$ cat src/rtl/ex_muldiv.sv
// ex_muldiv: iterative RV32M multiply/divide unit for the EX stage.
// One M-extension op at a time, one bit per cycle; busy stalls the front of the
// pipeline while the op runs, and done pulses for one cycle with the result.
// Ports:
//   clk, rst        clock and asynchronous active-high reset
//   start           ID/EX holds a valid M op
//   funct3          M-op selector (MUL..REMU)
//   op_a, op_b      forwarded rs1/rs2 values
//   reg_waddr       destination register of the op
//   flush           aborts an op in progress
//   busy            unit occupied (PREP/CALC/FIX)
//   done            one-cycle pulse, result/reg_waddr_o valid
//   result          final result
//   reg_waddr_o     destination captured at start
module ex_muldiv #(
    parameter int unsigned XLEN = 32
) (
    input  logic            clk,
    input  logic            rst,
    input  logic            start,
    input  logic [2:0]      funct3,
    input  logic [XLEN-1:0] op_a,
    input  logic [XLEN-1:0] op_b,
    input  logic [4:0]      reg_waddr,
    input  logic            flush,
    output logic            busy,
    output logic            done,
    output logic [XLEN-1:0] result,
    output logic [4:0]      reg_waddr_o
);

    localparam int unsigned CW = $clog2(XLEN);

    localparam logic [2:0] F_MUL    = 3'b000;
    localparam logic [2:0] F_MULH   = 3'b001;
    localparam logic [2:0] F_MULHSU = 3'b010;
    localparam logic [2:0] F_MULHU  = 3'b011;
    localparam logic [2:0] F_DIV    = 3'b100;
    localparam logic [2:0] F_DIVU   = 3'b101;
    localparam logic [2:0] F_REM    = 3'b110;

    localparam logic [XLEN-1:0] MIN_NEG = {1'b1, {(XLEN-1){1'b0}}};

    typedef enum logic [2:0] {
        S_IDLE,
        S_PREP,
        S_CALC,
        S_FIX,
        S_DONE
    } state_t;

    state_t state, state_next;

    logic [2:0]        fn_q;
    logic [XLEN-1:0]   a_q, b_q;
    logic [4:0]        waddr_q;
    logic [XLEN-1:0]   opd_q;      // multiplicand or divisor magnitude
    logic [2*XLEN-1:0] acc_q;      // product, or {remainder, quotient}
    logic              neg_q;      // sign to apply to the selected result field
    logic [CW-1:0]     cnt_q;

    logic              a_neg, b_neg;
    logic [XLEN-1:0]   a_mag, b_mag;
    logic [XLEN:0]     mul_sum;
    logic [XLEN:0]     rem_sh;
    logic              sub_ok;
    logic [2*XLEN-1:0] mul_next, div_next;
    logic [2*XLEN-1:0] mul_full;
    logic [XLEN-1:0]   quo_val, rem_val;
    logic              div0, ovf;
    logic [XLEN-1:0]   fix_val;

    // State register
    always_ff @(posedge clk or posedge rst) begin
        if (rst) state <= S_IDLE;
        else     state <= state_next;
    end

    // Next-state logic; flush aborts any busy state
    always_comb begin
        state_next = state;
        case (state)
            S_IDLE: if (start && !flush) state_next = S_PREP;
            S_PREP: state_next = flush ? S_IDLE : S_CALC;
            S_CALC: begin
                if (flush)              state_next = S_IDLE;
                else if (cnt_q == '0)   state_next = S_FIX;
            end
            S_FIX:  state_next = flush ? S_IDLE : S_DONE;
            S_DONE: state_next = S_IDLE;
            default: state_next = S_IDLE;
        endcase
    end

    // Operand signedness and magnitudes; negating MIN_NEG wraps to itself,
    // which is the correct unsigned magnitude 2^(XLEN-1)
    always_comb begin
        a_neg = ((fn_q == F_MULH) || (fn_q == F_MULHSU) || (fn_q == F_DIV) || (fn_q == F_REM))
                && a_q[XLEN-1];
        b_neg = ((fn_q == F_MULH) || (fn_q == F_DIV) || (fn_q == F_REM)) && b_q[XLEN-1];
        a_mag = a_neg ? -a_q : a_q;
        b_mag = b_neg ? -b_q : b_q;
    end

    // One iteration step: shift-add multiply and restoring divide
    always_comb begin
        mul_sum  = {1'b0, acc_q[2*XLEN-1:XLEN]} + (acc_q[0] ? {1'b0, opd_q} : {(XLEN+1){1'b0}});
        mul_next = {mul_sum, acc_q[XLEN-1:1]};
        rem_sh   = acc_q[2*XLEN-1:XLEN-1];
        sub_ok   = (rem_sh >= {1'b0, opd_q});
        div_next = sub_ok ? {XLEN'(rem_sh - {1'b0, opd_q}), acc_q[XLEN-2:0], 1'b1}
                          : {acc_q[2*XLEN-2:0], 1'b0};
    end

    // Final sign fix-up, field selection and special cases
    always_comb begin
        mul_full = neg_q ? -acc_q : acc_q;
        quo_val  = neg_q ? -acc_q[XLEN-1:0] : acc_q[XLEN-1:0];
        rem_val  = neg_q ? -acc_q[2*XLEN-1:XLEN] : acc_q[2*XLEN-1:XLEN];
        div0     = (b_q == '0);
        ovf      = ((fn_q == F_DIV) || (fn_q == F_REM)) && (a_q == MIN_NEG) && (b_q == '1);
        fix_val  = '0;
        case (fn_q)
            F_MUL:                     fix_val = mul_full[XLEN-1:0];
            F_MULH, F_MULHSU, F_MULHU: fix_val = mul_full[2*XLEN-1:XLEN];
            F_DIV, F_DIVU:             fix_val = div0 ? '1 : (ovf ? MIN_NEG : quo_val);
            default:                   fix_val = div0 ? a_q : (ovf ? '0 : rem_val);
        endcase
    end

    // Datapath registers
    always_ff @(posedge clk or posedge rst) begin
        if (rst) begin
            fn_q        <= '0;
            a_q         <= '0;
            b_q         <= '0;
            waddr_q     <= '0;
            opd_q       <= '0;
            acc_q       <= '0;
            neg_q       <= 1'b0;
            cnt_q       <= '0;
            result      <= '0;
            reg_waddr_o <= '0;
        end else begin
            case (state)
                S_IDLE: begin
                    if (start && !flush) begin
                        fn_q    <= funct3;
                        a_q     <= op_a;
                        b_q     <= op_b;
                        waddr_q <= reg_waddr;
                    end
                end
                S_PREP: begin
                    opd_q <= fn_q[2] ? b_mag : a_mag;
                    acc_q <= {{XLEN{1'b0}}, (fn_q[2] ? a_mag : b_mag)};
                    // Remainder follows the dividend; everything else the XOR of signs
                    neg_q <= (fn_q == F_REM) ? a_neg : (a_neg ^ b_neg);
                    cnt_q <= CW'(XLEN - 1);
                end
                S_CALC: begin
                    acc_q <= fn_q[2] ? div_next : mul_next;
                    cnt_q <= cnt_q - CW'(1);
                end
                S_FIX: begin
                    if (!flush) begin
                        result      <= fix_val;
                        reg_waddr_o <= waddr_q;
                    end
                end
                default: ;
            endcase
        end
    end

    // Registered status outputs, decoded from the state being entered
    always_ff @(posedge clk or posedge rst) begin
        if (rst) begin
            busy <= 1'b0;
            done <= 1'b0;
        end else begin
            busy <= (state_next == S_PREP) || (state_next == S_CALC) || (state_next == S_FIX);
            done <= (state_next == S_DONE);
        end
    end

endmodule

$ cat config.mk
export PLATFORM = asap7
export DESIGN_NAME = ex_muldiv
export DESIGN_NICKNAME = d
export VERILOG_FILES = /design/src/rtl/ex_muldiv.sv
export SDC_FILE = /design/constraint.sdc
export NUM_CORES = 1
export LEC_CHECK = 0
export ABC_AREA = 1
export BUFFER_PORTS_ARGS = -buffer_cell BUFx4_ASAP7_75t_R
export CAP_MARGIN = 25
export CELL_PAD_IN_SITES_DETAIL_PLACEMENT = 0
export CELL_PAD_IN_SITES_GLOBAL_PLACEMENT = 2
export CORE_UTILIZATION = 41
export CORNER = BC
export DETAILED_ROUTE_END_ITERATION = 10
export PLACE_DENSITY_LB_ADDON = 0.1
export SLEW_MARGIN = 20
export SYNTH_ARGS = -nofsm -noshare
export SYNTH_HDL_FRONTEND = slang
export SYNTH_SLANG_ARGS = --single-unit
$ cat constraint.sdc
# times in ps, capacitances in fF
create_clock -name clk -period 722 [get_ports clk]
set_clock_uncertainty 10 [all_clocks]
set_input_delay 180.5 -clock clk [delete_from_list [all_inputs] [get_ports clk]]
set_output_delay 180.5 -clock clk [all_outputs]
set_load 2 [all_outputs]
Word-level counts from Yosys, hierarchy flattened
Cells that the tools add are included.
{"block": "totals", "latchBits": 0, "in_bits": 76, "mem_bits_ro": 0, "elab_cells": 86, "register_bits": 216, "ramBits": 0, "mem_count": 0, "output_inout_bits": 39}
{"block": "op_classes", "order_cmp": 1, "n_reduce_logical": 23, "n_mux": 24, "n_addsub": 8, "div": 0, "shifts": 0, "eq_ne": 15, "bitwise": 2, "mul": 0}
{"operator": "two-way mux 32 bit", "count": 11}
{"operator": "two-way mux 64 bit", "count": 3}
{"operator": "negator 32 bit", "count": 4}
{"operator": "case mux 64 bit (2 select lines)", "count": 1}
{"operator": "case mux 32 bit (3 select lines)", "count": 1}
{"operator": "equality test 32 bit (second input constant)", "count": 2}
{"operator": "negator 64 bit", "count": 1}
{"operator": "adder 32 x 32 -> 33 bit", "count": 1}
{"operator": "greater-or-equal comparator 33 x 32 -> 1 bit", "count": 1}
{"operator": "logical NOT 32 bit", "count": 1}
{"operator": "subtractor 32 bit", "count": 1}
{"operator": "equality test 3 x 2 -> 1 bit (second input constant)", "count": 6}
{"operator": "equality test 3 bit (second input constant)", "count": 4}
{"operator": "two-way mux 3 bit", "count": 4}
{"operator": "case mux 3 bit (4 select lines)", "count": 1}
{"operator": "case mux 5 bit (2 select lines)", "count": 1}
{"operator": "equality test 3 x 1 -> 1 bit (second input constant)", "count": 3}
{"operator": "logical OR 1 bit", "count": 8}
{"operator": "logical NOT 3 bit", "count": 2}
{"operator": "logical AND 1 bit", "count": 5}
{"operator": "logical NOT 5 bit", "count": 1}
{"operator": "subtractor 5 x 1 -> 5 bit (second input constant)", "count": 1}
{"operator": "AND reduction 2 bit", "count": 2}
{"operator": "OR reduction 3 bit", "count": 1}
{"operator": "other kinds (7)", "count": 7}

Depth between registers and ports, before layout
Gate-level depths: netlist (run 1).
{"block": "logic_depth", "depth_word": 8, "ltp_mapped": 16, "ltp_nobuf": 15}

Worst setup path after synthesis (run 1)
No wires, ideal clock.
{"block": "synth_path", "path_kind": "input to register", "from": "input port flush", "to": "register fn_q[2]", "required_ps": 697.2, "setup_ps": 14.8, "n_path_buf": 2, "arrival_time_ps": 299.1, "stages": 7, "setup_slack_ps": 398.2, "cell_sequence": "INVx1 -> AND3x1 -> AND2x2 -> INVx1 -> BUFx2 -> BUFx2 -> AO21x1"}
{"block": "synth_between", "elab_chain_cells": 3}
{"item": "from (decl)", "line": "25", "source": "input logic flush,"}
{"item": "logical NOT 1 bit"}
{"item": "logical AND 1 bit", "line": "147", "source": "if (start && !flush) begin"}
{"item": "AND reduction 2 bit (no line)"}
{"item": "to (signal assigned)", "line": "148", "source": "fn_q <= funct3;"}
{"item": "to (decl)", "line": "54", "source": "logic [2:0] fn_q;"}
No other way between the ends.
A chain may end at the register's enable or synchronous reset.

Final worst setup path (run 1)
{"block": "layout_path", "from": "register acc_q[0]", "to": "register result[20]"}
{"block": "layout_between", "elab_chain_cells": 5, "elab_cells_between_ends": 7, "cone_classes": "add/sub: 2; mux: 5"}
{"item": "from (decl)", "line": "58", "source": "logic [2*XLEN-1:0] acc_q;"}
{"item": "from (signal assigned)", "line": "156", "source": "acc_q <= {{XLEN{1'b0}}, (fn_q[2] ? a_mag : b_mag)};"}
{"item": "from (signal assigned)", "line": "162", "source": "acc_q <= fn_q[2] ? div_next : mul_next;"}
{"item": "negator 32 bit", "line": "118", "source": "quo_val = neg_q ? -acc_q[XLEN-1:0] : acc_q[XLEN-1:0];"}
{"item": "two-way mux 32 bit", "line": "118"}
{"item": "two-way mux 32 bit (2 in series)", "line": "126", "source": "F_DIV, F_DIVU: fix_val = div0 ? '1 : (ovf ? MIN_NEG : quo_val);"}
{"item": "case mux 32 bit (3 select lines) (*)", "line": "123", "source": "case (fn_q)"}
{"item": "to (signal assigned)", "line": "167", "source": "result <= fix_val;"}
{"item": "to (decl)", "line": "28", "source": "output logic [XLEN-1:0] result,"}
Every way passes the cells marked *; elsewhere a longest branch is shown, timed or not.

==> results.toml, run 1 <==
[floorplanning]
die_x_um = 31.9
ios = 115
dieHeight_um = 31.9
rows = 110
start_util = 0.414
die_area_um2 = 1020
core_area_um2 = 887

[timing]
hold_viol_final = 0
fin_setup_tns_ps = 0
tightest_slew_ps = 232
finalSetupViolCount = 0
rsz0062_at_grt = "false"
fmax_mhz = 2160
period_share = 0.640
post-route-min-period_ps = 462
maxSlewViolCount = 0
slew_headroom = 0.274

[drt]
wire_per_inst_um = 3.15
drt_iter0_markers = 487
drc_errors = 0
drt_first_pass_iters = 4
num_vias = 28900
wl_um = 11600
ant_nets = 0
vias_per_cell = 7.87

[global_routing]
grt_pass1_wl_um = 16400
grt_max_degree = 99
grt_overflow_total = 0
grt_usage = 0.135
grt_pass1_vias = 25200

[place]
place_area_um2 = 383
globalplace.congestion = 0.640
hpwl_um = 9550
portBuffers = 114
dpl.cell_count = 3642

[synth]
netlist-cell-type-count = 43
synth-main-ff-cell = "DFFASRHQNx1"
ys_seq_area_frac = 0.222
yosysTopAreaCell = "DFFASRHQNx1"
synthCells = 3204
syn-cell-area_um2 = 367
synth-async-reset-ratio = 1.00
syn_area_per_cell_um2 = 0.114
yosysWarnings = 1
ys_ff_latch = 215
yosys-top-cells-area = "DFFASRHQNx1, NAND2x1, OAI21x1"
synth_top_cell_area_share = 0.222

[cells_and_area]
final_nets = 3464
instances_no_fill = 3671
drive_gt1_frac = 0.187
antenna_cells = 0
stdcell_area_um2 = 390
area_growth_syn_to_layout_pct = 6.37

[cts]
clkSinkCount = 215
cts_tree = "built"
cts_buffer_depth = 3
htree_levels = 1
cts_hold_repair.buffers = 0
clk_latency_ps = 69
cts_setup_buffers = 0
cts.repair.resized = 0
clockRootBuffer = "BUFx8"
cts_inserted_buffers = 15
clk_pin_slew_ps = 14

[worst_setup_path]
start_kind = "flip-flop"
crit_chain = "AND3x1 > AND2x2 > NAND2x1 > NOR2x1 > AOI21x1 > INVx1 > NAND2x1 > OAI21x1 > AOI21x1 > NOR3x1 > OAI21x1"
cp_data_arrival_time_ps = 501
max_stage_delay_ps = 99
end_kind = "flip-flop"
cp_slowest_cell = "DFFASRHQNx1"
worst-setup-path-type = "flip-flop to flip-flop"
regToRegSetupSlack_ps = 260
cp_max_fo = 17
cp.required_ps = 761

[run_status]
status = "complete, no violations"

[min_path]
hold_class = "flip-flop to flip-flop"

[job]
maxCapViolCount = 0

[power_and_ir_drop]
total_power_mw = 5.38
peakVddDrop_mv = 4.52
powerDensity_nw_per_um2 = 13800
p_leak_nw = 229
-- sequential cells by signal, indices dropped and copies added (netlist names) --
name	flops
fn_q	3
busy	1
done	1
neg_q	1
a_q	32
acc_q	64
result	32
cnt_q	5
reg_waddr_o	5
opd_q	32
waddr_q	5
state	2
b_q	32
-- cell type report --
cell class | count | area (um2)
Clock buffer | 20 | 5.21
Clock inverter | 6 | 0.831
Inverter | 417 | 18.6
Sequential cell | 215 | 81.5
Tie cell | 215 | 9.40
Tap cell | 276 | 8.05
Timing Repair Buffer | 137 | 14.6
Multi-Input combinational cell | 2385 | 252
Fill cell | 4981 | 497
-- cell usage after synthesis, types with 10 or more instances --
library cell and n:
NOR2x1 355, AO221x1 10, INVx1 404, XNOR2x1 10, OA21x2 71, AO21x1 258, AND4x1 40, DFFASRHQNx1 215
BUFx2 142, OR2x2 19, OA211x2 23, NAND2x2 12, AND3x1 165, OR4x1 10, NAND3x1 45, OAI22x1 15
AND2x2 112, AOI21x1 200, XOR2x2 182, BUFx3 32, NAND2x1 440, NOR3x1 20, XNOR2x2 26, OAI21x1 323
-- layer usage --
| metal | GRT usage | part of all wire | wire length, um | vias up |
|---|---|---|---|---|
| M1 | - | - | - | 10500 |
| M2 | 0.317 | 0.39 | 4570 | 16700 |
| M3 | 0.288 | 0.51 | 5860 | 1530 |
| M4 | 0.0270 | 0.075 | 863 | 149 |
| M5 | 0.0213 | 0.024 | 277 | 2 |
| M6 | 0 | 0.000086 | 1 | 0 |
| M7 | 0 | 0 | 0 | - |
-- cells by family after synthesis --
family | share of synthesized area
AO/OA/AOI/OAI | 0.277
XOR/XNOR | 0.0957
adder cells (fa/ha/maj) | 0.00219
buffers and inverters | 0.0909
flip-flops | 0.222
other | 0.000119
AND/OR/NAND/NOR | 0.312
-- through the flow --
stage          utilization  setup WS [ps]  hold slack [ps]
2_1_floorplan            -            124             26.9
3_3_place_gp         0.432            262             27.9
3_5_place_dp         0.432            259             28.8
4_1_cts              0.439            270             29.0
5_1_grt              0.440            252             30.2
6_report             0.440            260             28.7
-- critical path: cells and delay by family (launching register included) --
family	cells	cell delay, ps
flip-flops	1	99
AO/OA/AOI/OAI	4	87
buffers and inverters	1	78
AND/OR/NAND/NOR	6	154
-- power breakdown --
| group | total [mW] | internal (mW) | switching, mW | leakage, nW |
|---|---|---|---|---|
| combinational | 4.00 | 1.69 | 2.30 | 200 |
| clock | 0.390 | 0.207 | 0.184 | 5.60 |
| sequential | 0.995 | 0.629 | 0.366 | 24.1 |
| total | 5.38 | 2.53 | 2.85 | 229 |
-- worst paths after layout --
| path | end | depth (start not counted) | start |
|---|---|---|---|
| hold reg to reg | cnt_q[3]$_DFFE_PP0P_ | 1 | cnt_q[3]$_DFFE_PP0P_ |
| max in group asynchronous | acc_q[42]$_DFFE_PP0P_ | 3 | rst |
| min in group asynchronous | waddr_q[4]$_DFFE_PP0P_ | 2 | rst |
| hold / removal | cnt_q[3]$_DFFE_PP0P_ | 1 | cnt_q[3]$_DFFE_PP0P_ |
| setup reg to reg | result[20]$_DFFE_PP0P_ | 11 | acc_q[0]$_DFFE_PP0P_ |
| setup / recovery | result[20]$_DFFE_PP0P_ | 11 | acc_q[0]$_DFFE_PP0P_ |
-- placed cells by master, fill, tap and decap left out, types with 12 or more instances in the layout --
master / count
AND2x2: 112
AND3x1: 165
AND4x1: 40
AO21x1: 258
AOI21x1: 200
BUFx16f: 14
BUFx3: 15
BUFx4: 114
DFFASRHQNx1: 215
INVx1: 402
NAND2x1: 440
NAND2x2: 12
NAND3x1: 45
NOR2x1: 353
NOR3x1: 20
OA211x2: 23
OA21x2: 71
OAI21x1: 323
OAI22x1: 15
OR2x2: 19
TIEHIx1: 215
XNOR2x2: 26
XOR2x2: 182
Note: power is estimated with default switching activity, not from simulation.
==> run 2: changes to the inputs <==
CORE_UTILIZATION = 37   (was 41)
clock period = 380 ps   (was 722 ps; I/O delays follow)
==> run 2 against run 1 <==
Against the previous run: design area rose by 2.3%; combinational power rose by 99%; setup slack got worse by 230 ps; final cell count rose by 2.7%; flip-flop and latch count did not move; hold slack got worse by 1.2 ps; non-clock buffer count rose by 84; global-route usage fell by 0.48 points.
==> results.toml, run 2 (synthesis gave the netlist of run 1 again) <==
[run_status]
status = "complete, no violations"

[power_and_ir_drop]
total_power_mw = 10.5
power_frac_clock = 0.075
p_leak_nw = 238
switching_share = 0.528
power_switching_mw = 5.54
powerDensity_nw_per_um2 = 26300
p_comb_frac = 0.760
p_int_mw = 4.95
pwr-share-seq = 0.165
peakVddDrop_mv = 7.20

[floorplanning]
dieHeight_um = 33.5
start_util = 0.373
core_area_um2 = 984
ios = 115
die_x_um = 33.5
rows = 116
die_area_um2 = 1120

[cts]
clk_pin_slew_ps = 13
cts_tree = "built"
clkSinkCount = 215
cts_inserted_buffers = 16
cts_setup_buffers = 0
htree_levels = 1
cts_buffer_depth = 3
clockRootBuffer = "BUFx8"
clk_latency_ps = 71

[min_path]
hold_class = "input pin to flip-flop"

[worst_setup_path]
crit_chain = "AND4x1 > NAND3x1 > NOR3x1 > NAND3x1 > NOR3x1 > AOI21x1 > INVx1 > AOI211x1 > OAI21x1"
end_kind = "flip-flop"
max_stage_delay_ps = 63
crit_family = "simple AND/OR/NAND/NOR gates"
worst-setup-path-type = "flip-flop to flip-flop"
cp_max_fo = 10
start_kind = "flip-flop"
cp.required_ps = 429
cp_data_arrival_time_ps = 400
cp_slowest_cell = "DFFASRHQNx1"
crit_buf_inv = 1

[timing]
maxSlewViolCount = 0
tightest_slew_ps = 213
hold_slack_ps = 27.6
fmax_mhz = 2850
finalSetupViolCount = 0
period_share = 0.923
slew_headroom = 0.335
post-route-min-period_ps = 351
hold_viol_final = 0
fin_setup_tns_ps = 0
rsz0062_at_grt = "false"

[global_routing]
grt_overflow_total = 0
grt_usage = 0.130
grt_pass1_wl_um = 17300
grt_pass1_vias = 25700
grt_max_degree = 80

[cells_and_area]
fillers = 5394
largest_reg_flops = 64
final_cell_mix = "NAND2x1, INVx1, NOR2x1"
multiInputGateArea_um2 = 252
stdcell_area_um2 = 399
seqCellArea_um2 = 81.5
fin_util = 0.405
final_common_cell = "NAND2x1"
antenna_cells = 0
final_nets = 3549
drive_gt1_frac = 0.207
area_growth_syn_to_layout_pct = 8.78
max_flop_register = "acc_q"

[drt]
ant_nets = 0
wire_per_inst_um = 3.29
drc_errors = 0
wl_um = 12400
num_vias = 29300
vias_per_cell = 7.77
drt_iter0_markers = 481
drt_first_pass_iters = 4

[place]
globalplace.congestion = 0.631
place_area_um2 = 392
portBuffers = 114
hpwl_um = 10300

[job]
maxCapViolCount = 0
[run 2: changes by cell type in the layout (fill, tap and decap cells not counted), sizes merged]
| cell | change |
|---|---|
| BUF | +86 |
| INV | -1 |
[run 2: timing repair]
item / in CTS / in global routing
gates resized for setup: 0 / 1
hold buffers: 0 / 0
endpoints found under the setup margin: 0 / 1
hold endpoints to repair: 0 / 0
[run 2: metrics by stage]
| stage | setup slack, ps | cells |
|---|---|---|
| global route | 19.9 | 3771 |
| CTS | 29.0 | 3769 |
| finish | 29.3 | 3771 |
| detailed placement | 34.7 | 3742 |
| floorplan | 62.1 | 3418 |
| global placement | 39.6 | 3742 |
[run 2: per-layer routing]
layer  global-route usage  vias to the layer above  wire length (um)
M7                      0                        -                 0
M6                      0                        0                 0
M5                 0.0234                        0               339
M4                 0.0241                      165               845
M3                  0.275                     1458              6220
M2                  0.308                    17000              4990
M1                      -                    10700                 -
[run 2: worst paths after layout]
path | startpoint | to | slack, ps | depth (start not counted)
setup / recovery | b_q[3]$_DFFE_PP0P_ | result[26]$_DFFE_PP0P_ | 29 | 9
hold / removal | flush | state[1]$_DFF_PP0_ | 28 | 2
setup reg to reg | b_q[3]$_DFFE_PP0P_ | result[26]$_DFFE_PP0P_ | 29 | 9
hold reg to reg | cnt_q[3]$_DFFE_PP0P_ | cnt_q[3]$_DFFE_PP0P_ | 29 | 1
max in group asynchronous | rst | acc_q[46]$_DFFE_PP0P_ | 213 | 3
min in group asynchronous | rst | a_q[4]$_DFFE_PP0P_ | 40 | 2
[run 2: area by class of cell]
class,count,area share
timing repair buffer,221,0.0564
tie,215,0.0236
multi-input combinational,2385,0.632
clock buffer,22,0.0143
sequential,215,0.204
inverter,417,0.0466
clock inverter,5,0.00179
tap,291,0.0213
[run 2: worst register-to-register path, delay by kind of cell (launching register included)]
kind / cells / stage delay [ps]
AO/OA/AOI/OAI: 3 / 86
flip-flops: 1 / 63
AND/OR/NAND/NOR: 5 / 135
buffers and inverters: 1 / 47
[run 2: power by group through the flow]
stage | Clock [mW] | Sequential (mW) | Combinational [mW]
floorplan | 0 | 1.47 | 6.90
global placement | 0 | 1.73 | 7.92
detailed placement | 0 | 1.74 | 7.92
CTS | 0.797 | 1.72 | 7.94
global route | 0.823 | 1.75 | 8.25
finish | 0.790 | 1.73 | 7.97
==> run 3: changes to the inputs <==
CORE_MARGIN = 2.5   (was not set)
PLACE_DENSITY_LB_ADDON = 0.2   (was 0.1)
==> run 3 against run 2 <==
Against the previous run: core utilization rose by 0.36 points; hold slack got worse by 2.3 ps; clock-buffer cell count rose by 2; wire length rose by 0.69%; design area barely moved; power rose by 0.41%; largest power group unchanged; register-to-register slack got worse by 9.7 ps; non-clock buffer count rose by 3; highest routed layer unchanged; flip-flop and latch count did not move.
==> results.toml, run 3 (synthesis gave the netlist of run 1 again) <==
[run_status]
status = "complete, no violations"

[cts]
cts_inserted_buffers = 16
htree_levels = 1
clk_pin_slew_ps = 13
clockRootBuffer = "BUFx8"
cts_buffer_depth = 3
cts_hold_repair.buffers = 0
clkSinkCount = 215
cts_setup_buffers = 0
cts.repair.resized = 0
cts_tree = "built"
clk_latency_ps = 72

[timing]
fin_setup_tns_ps = 0
slew_headroom = 0.342
maxSlewViolCount = 0
finalSetupViolCount = 0
post-route-min-period_ps = 360
fin_ws_ps = 19.6
tightest_slew_ps = 211
rsz0062_at_grt = "false"
hold_slack_ps = 25.3
hold_viol_final = 0
fmax_mhz = 2770
period_share = 0.948

[power_and_ir_drop]
p_leak_nw = 238
peakVddDrop_mv = 6.79
powerDensity_nw_per_um2 = 26400

[drt]
wl_um = 12500
num_vias = 29800
drc_errors = 0
ant_nets = 0
vias_per_cell = 7.90
drt_first_pass_iters = 5
wire_per_inst_um = 3.31
drt_iter0_markers = 583

[worst_setup_path]
r2r_cells = 10
cp_slowest_cell = "DFFASRHQNx1"
r2r_end = "result[10]$_DFFE_PP0P_"
cp_data_arrival_time_ps = 401
start_kind = "flip-flop"
r2r-start = "b_q[0]$_DFFE_PP0P_"
path_common_cell = "NOR3x1"
cp_max_fo = 10
worst-setup-path-type = "flip-flop to flip-flop"
crit_chain = "AND4x1 > NAND3x1 > NOR3x1 > NAND3x1 > NOR3x1 > BUFx3 > AOI21x1 > INVx1 > NOR3x1 > OAI21x1"
cp.required_ps = 421
end_kind = "flip-flop"
regToRegSetupSlack_ps = 20
max_stage_delay_ps = 59

[cells_and_area]
antenna_cells = 0
final_common_cell = "NAND2x1"
fillers = 5229
final_cell_mix = "NAND2x1, INVx1, NOR2x1"
area_growth_syn_to_layout_pct = 8.81
largest_reg_flops = 64
seqCellArea_um2 = 81.5
drive_gt1_frac = 0.208
multiInputGateArea_um2 = 252
max_flop_register = "acc_q"
instances_no_fill = 3772
final_nets = 3552

[floorplanning]
die_area_um2 = 1330
dieHeight_um = 36.5
ios = 115
core_area_um2 = 976
rows = 115
die_x_um = 36.5
start_util = 0.376

[global_routing]
grt_overflow_total = 0
grt_usage = 0.108
grt_max_degree = 93
grt_pass1_vias = 25500
grt_pass1_wl_um = 17400

[min_path]
hold_class = "input pin to asynchronous set/reset pin"

[place]
dpl.cell_count = 3742
portBuffers = 114
globalplace.congestion = 0.630
hpwl_um = 10400
pre_cts_slack_ps = 31.7

[job]
maxCapViolCount = 0
run 3: worst max-delay path by stage:
stage	startpoint	end	slack (ps)
after floorplan	acc_q[0]$_DFFE_PP0P_	acc_q[59]$_DFFE_PP0P_	62
after global placement	b_q[0]$_DFFE_PP0P_	result[20]$_DFFE_PP0P_	36
after detailed placement	b_q[0]$_DFFE_PP0P_	result[20]$_DFFE_PP0P_	32
after CTS	b_q[0]$_DFFE_PP0P_	result[20]$_DFFE_PP0P_	24
after global routing	b_q[1]$_DFFE_PP0P_	result[10]$_DFFE_PP0P_	6
final	b_q[0]$_DFFE_PP0P_	result[10]$_DFFE_PP0P_	20
run 3: worst max-delay path: cells and delay by family, from the launching register on:
| kind | cells | cell delay [ps] |
|---|---|---|
| DFF | 1 | 59 |
| AOI/OAI and AO/OA | 2 | 45 |
| and+or+nand+nor | 6 | 148 |
| buffers and inverters | 2 | 70 |
run 3: area by class of cell:
cell class | instances | area share
multi-input cells | 2385 | 0.631
flip-flops and latches | 215 | 0.204
repair buffers | 224 | 0.0560
inverters | 417 | 0.0465
tie cells | 215 | 0.0236
well taps | 288 | 0.0210
clock buffers | 24 | 0.0147
clock inverters | 4 | 0.00241
run 3: report_power, final:
part           internal [mW]  total (mW)  leakage [nW]  switching (mW)
sequential              1.19        1.71          24.1           0.513
combinational           3.33        8.02           208            4.68
clock                  0.441       0.812          6.28           0.371
run 3: per-layer routing:
layer / GRT usage / routed length [um] / vias up
M3: 0.224 / 6200 / 1729
M6: 0 / 0 / 0
M1: - / - / 10700
M5: 0.0211 / 379 / 0
M2: 0.248 / 4790 / 17200
M7: 0 / 0 / -
M4: 0.0273 / 1110 / 163
run 3: through the flow:
step | instance area, um2 | power [mW] | util
CTS | 398 | 10.5 | 0.408
global placement | 392 | 9.67 | 0.401
global route | 399 | 10.9 | 0.409
detailed placement | 392 | 9.68 | 0.401
floorplan | 376 | 8.37 | -
finish | 399 | 10.5 | 0.409
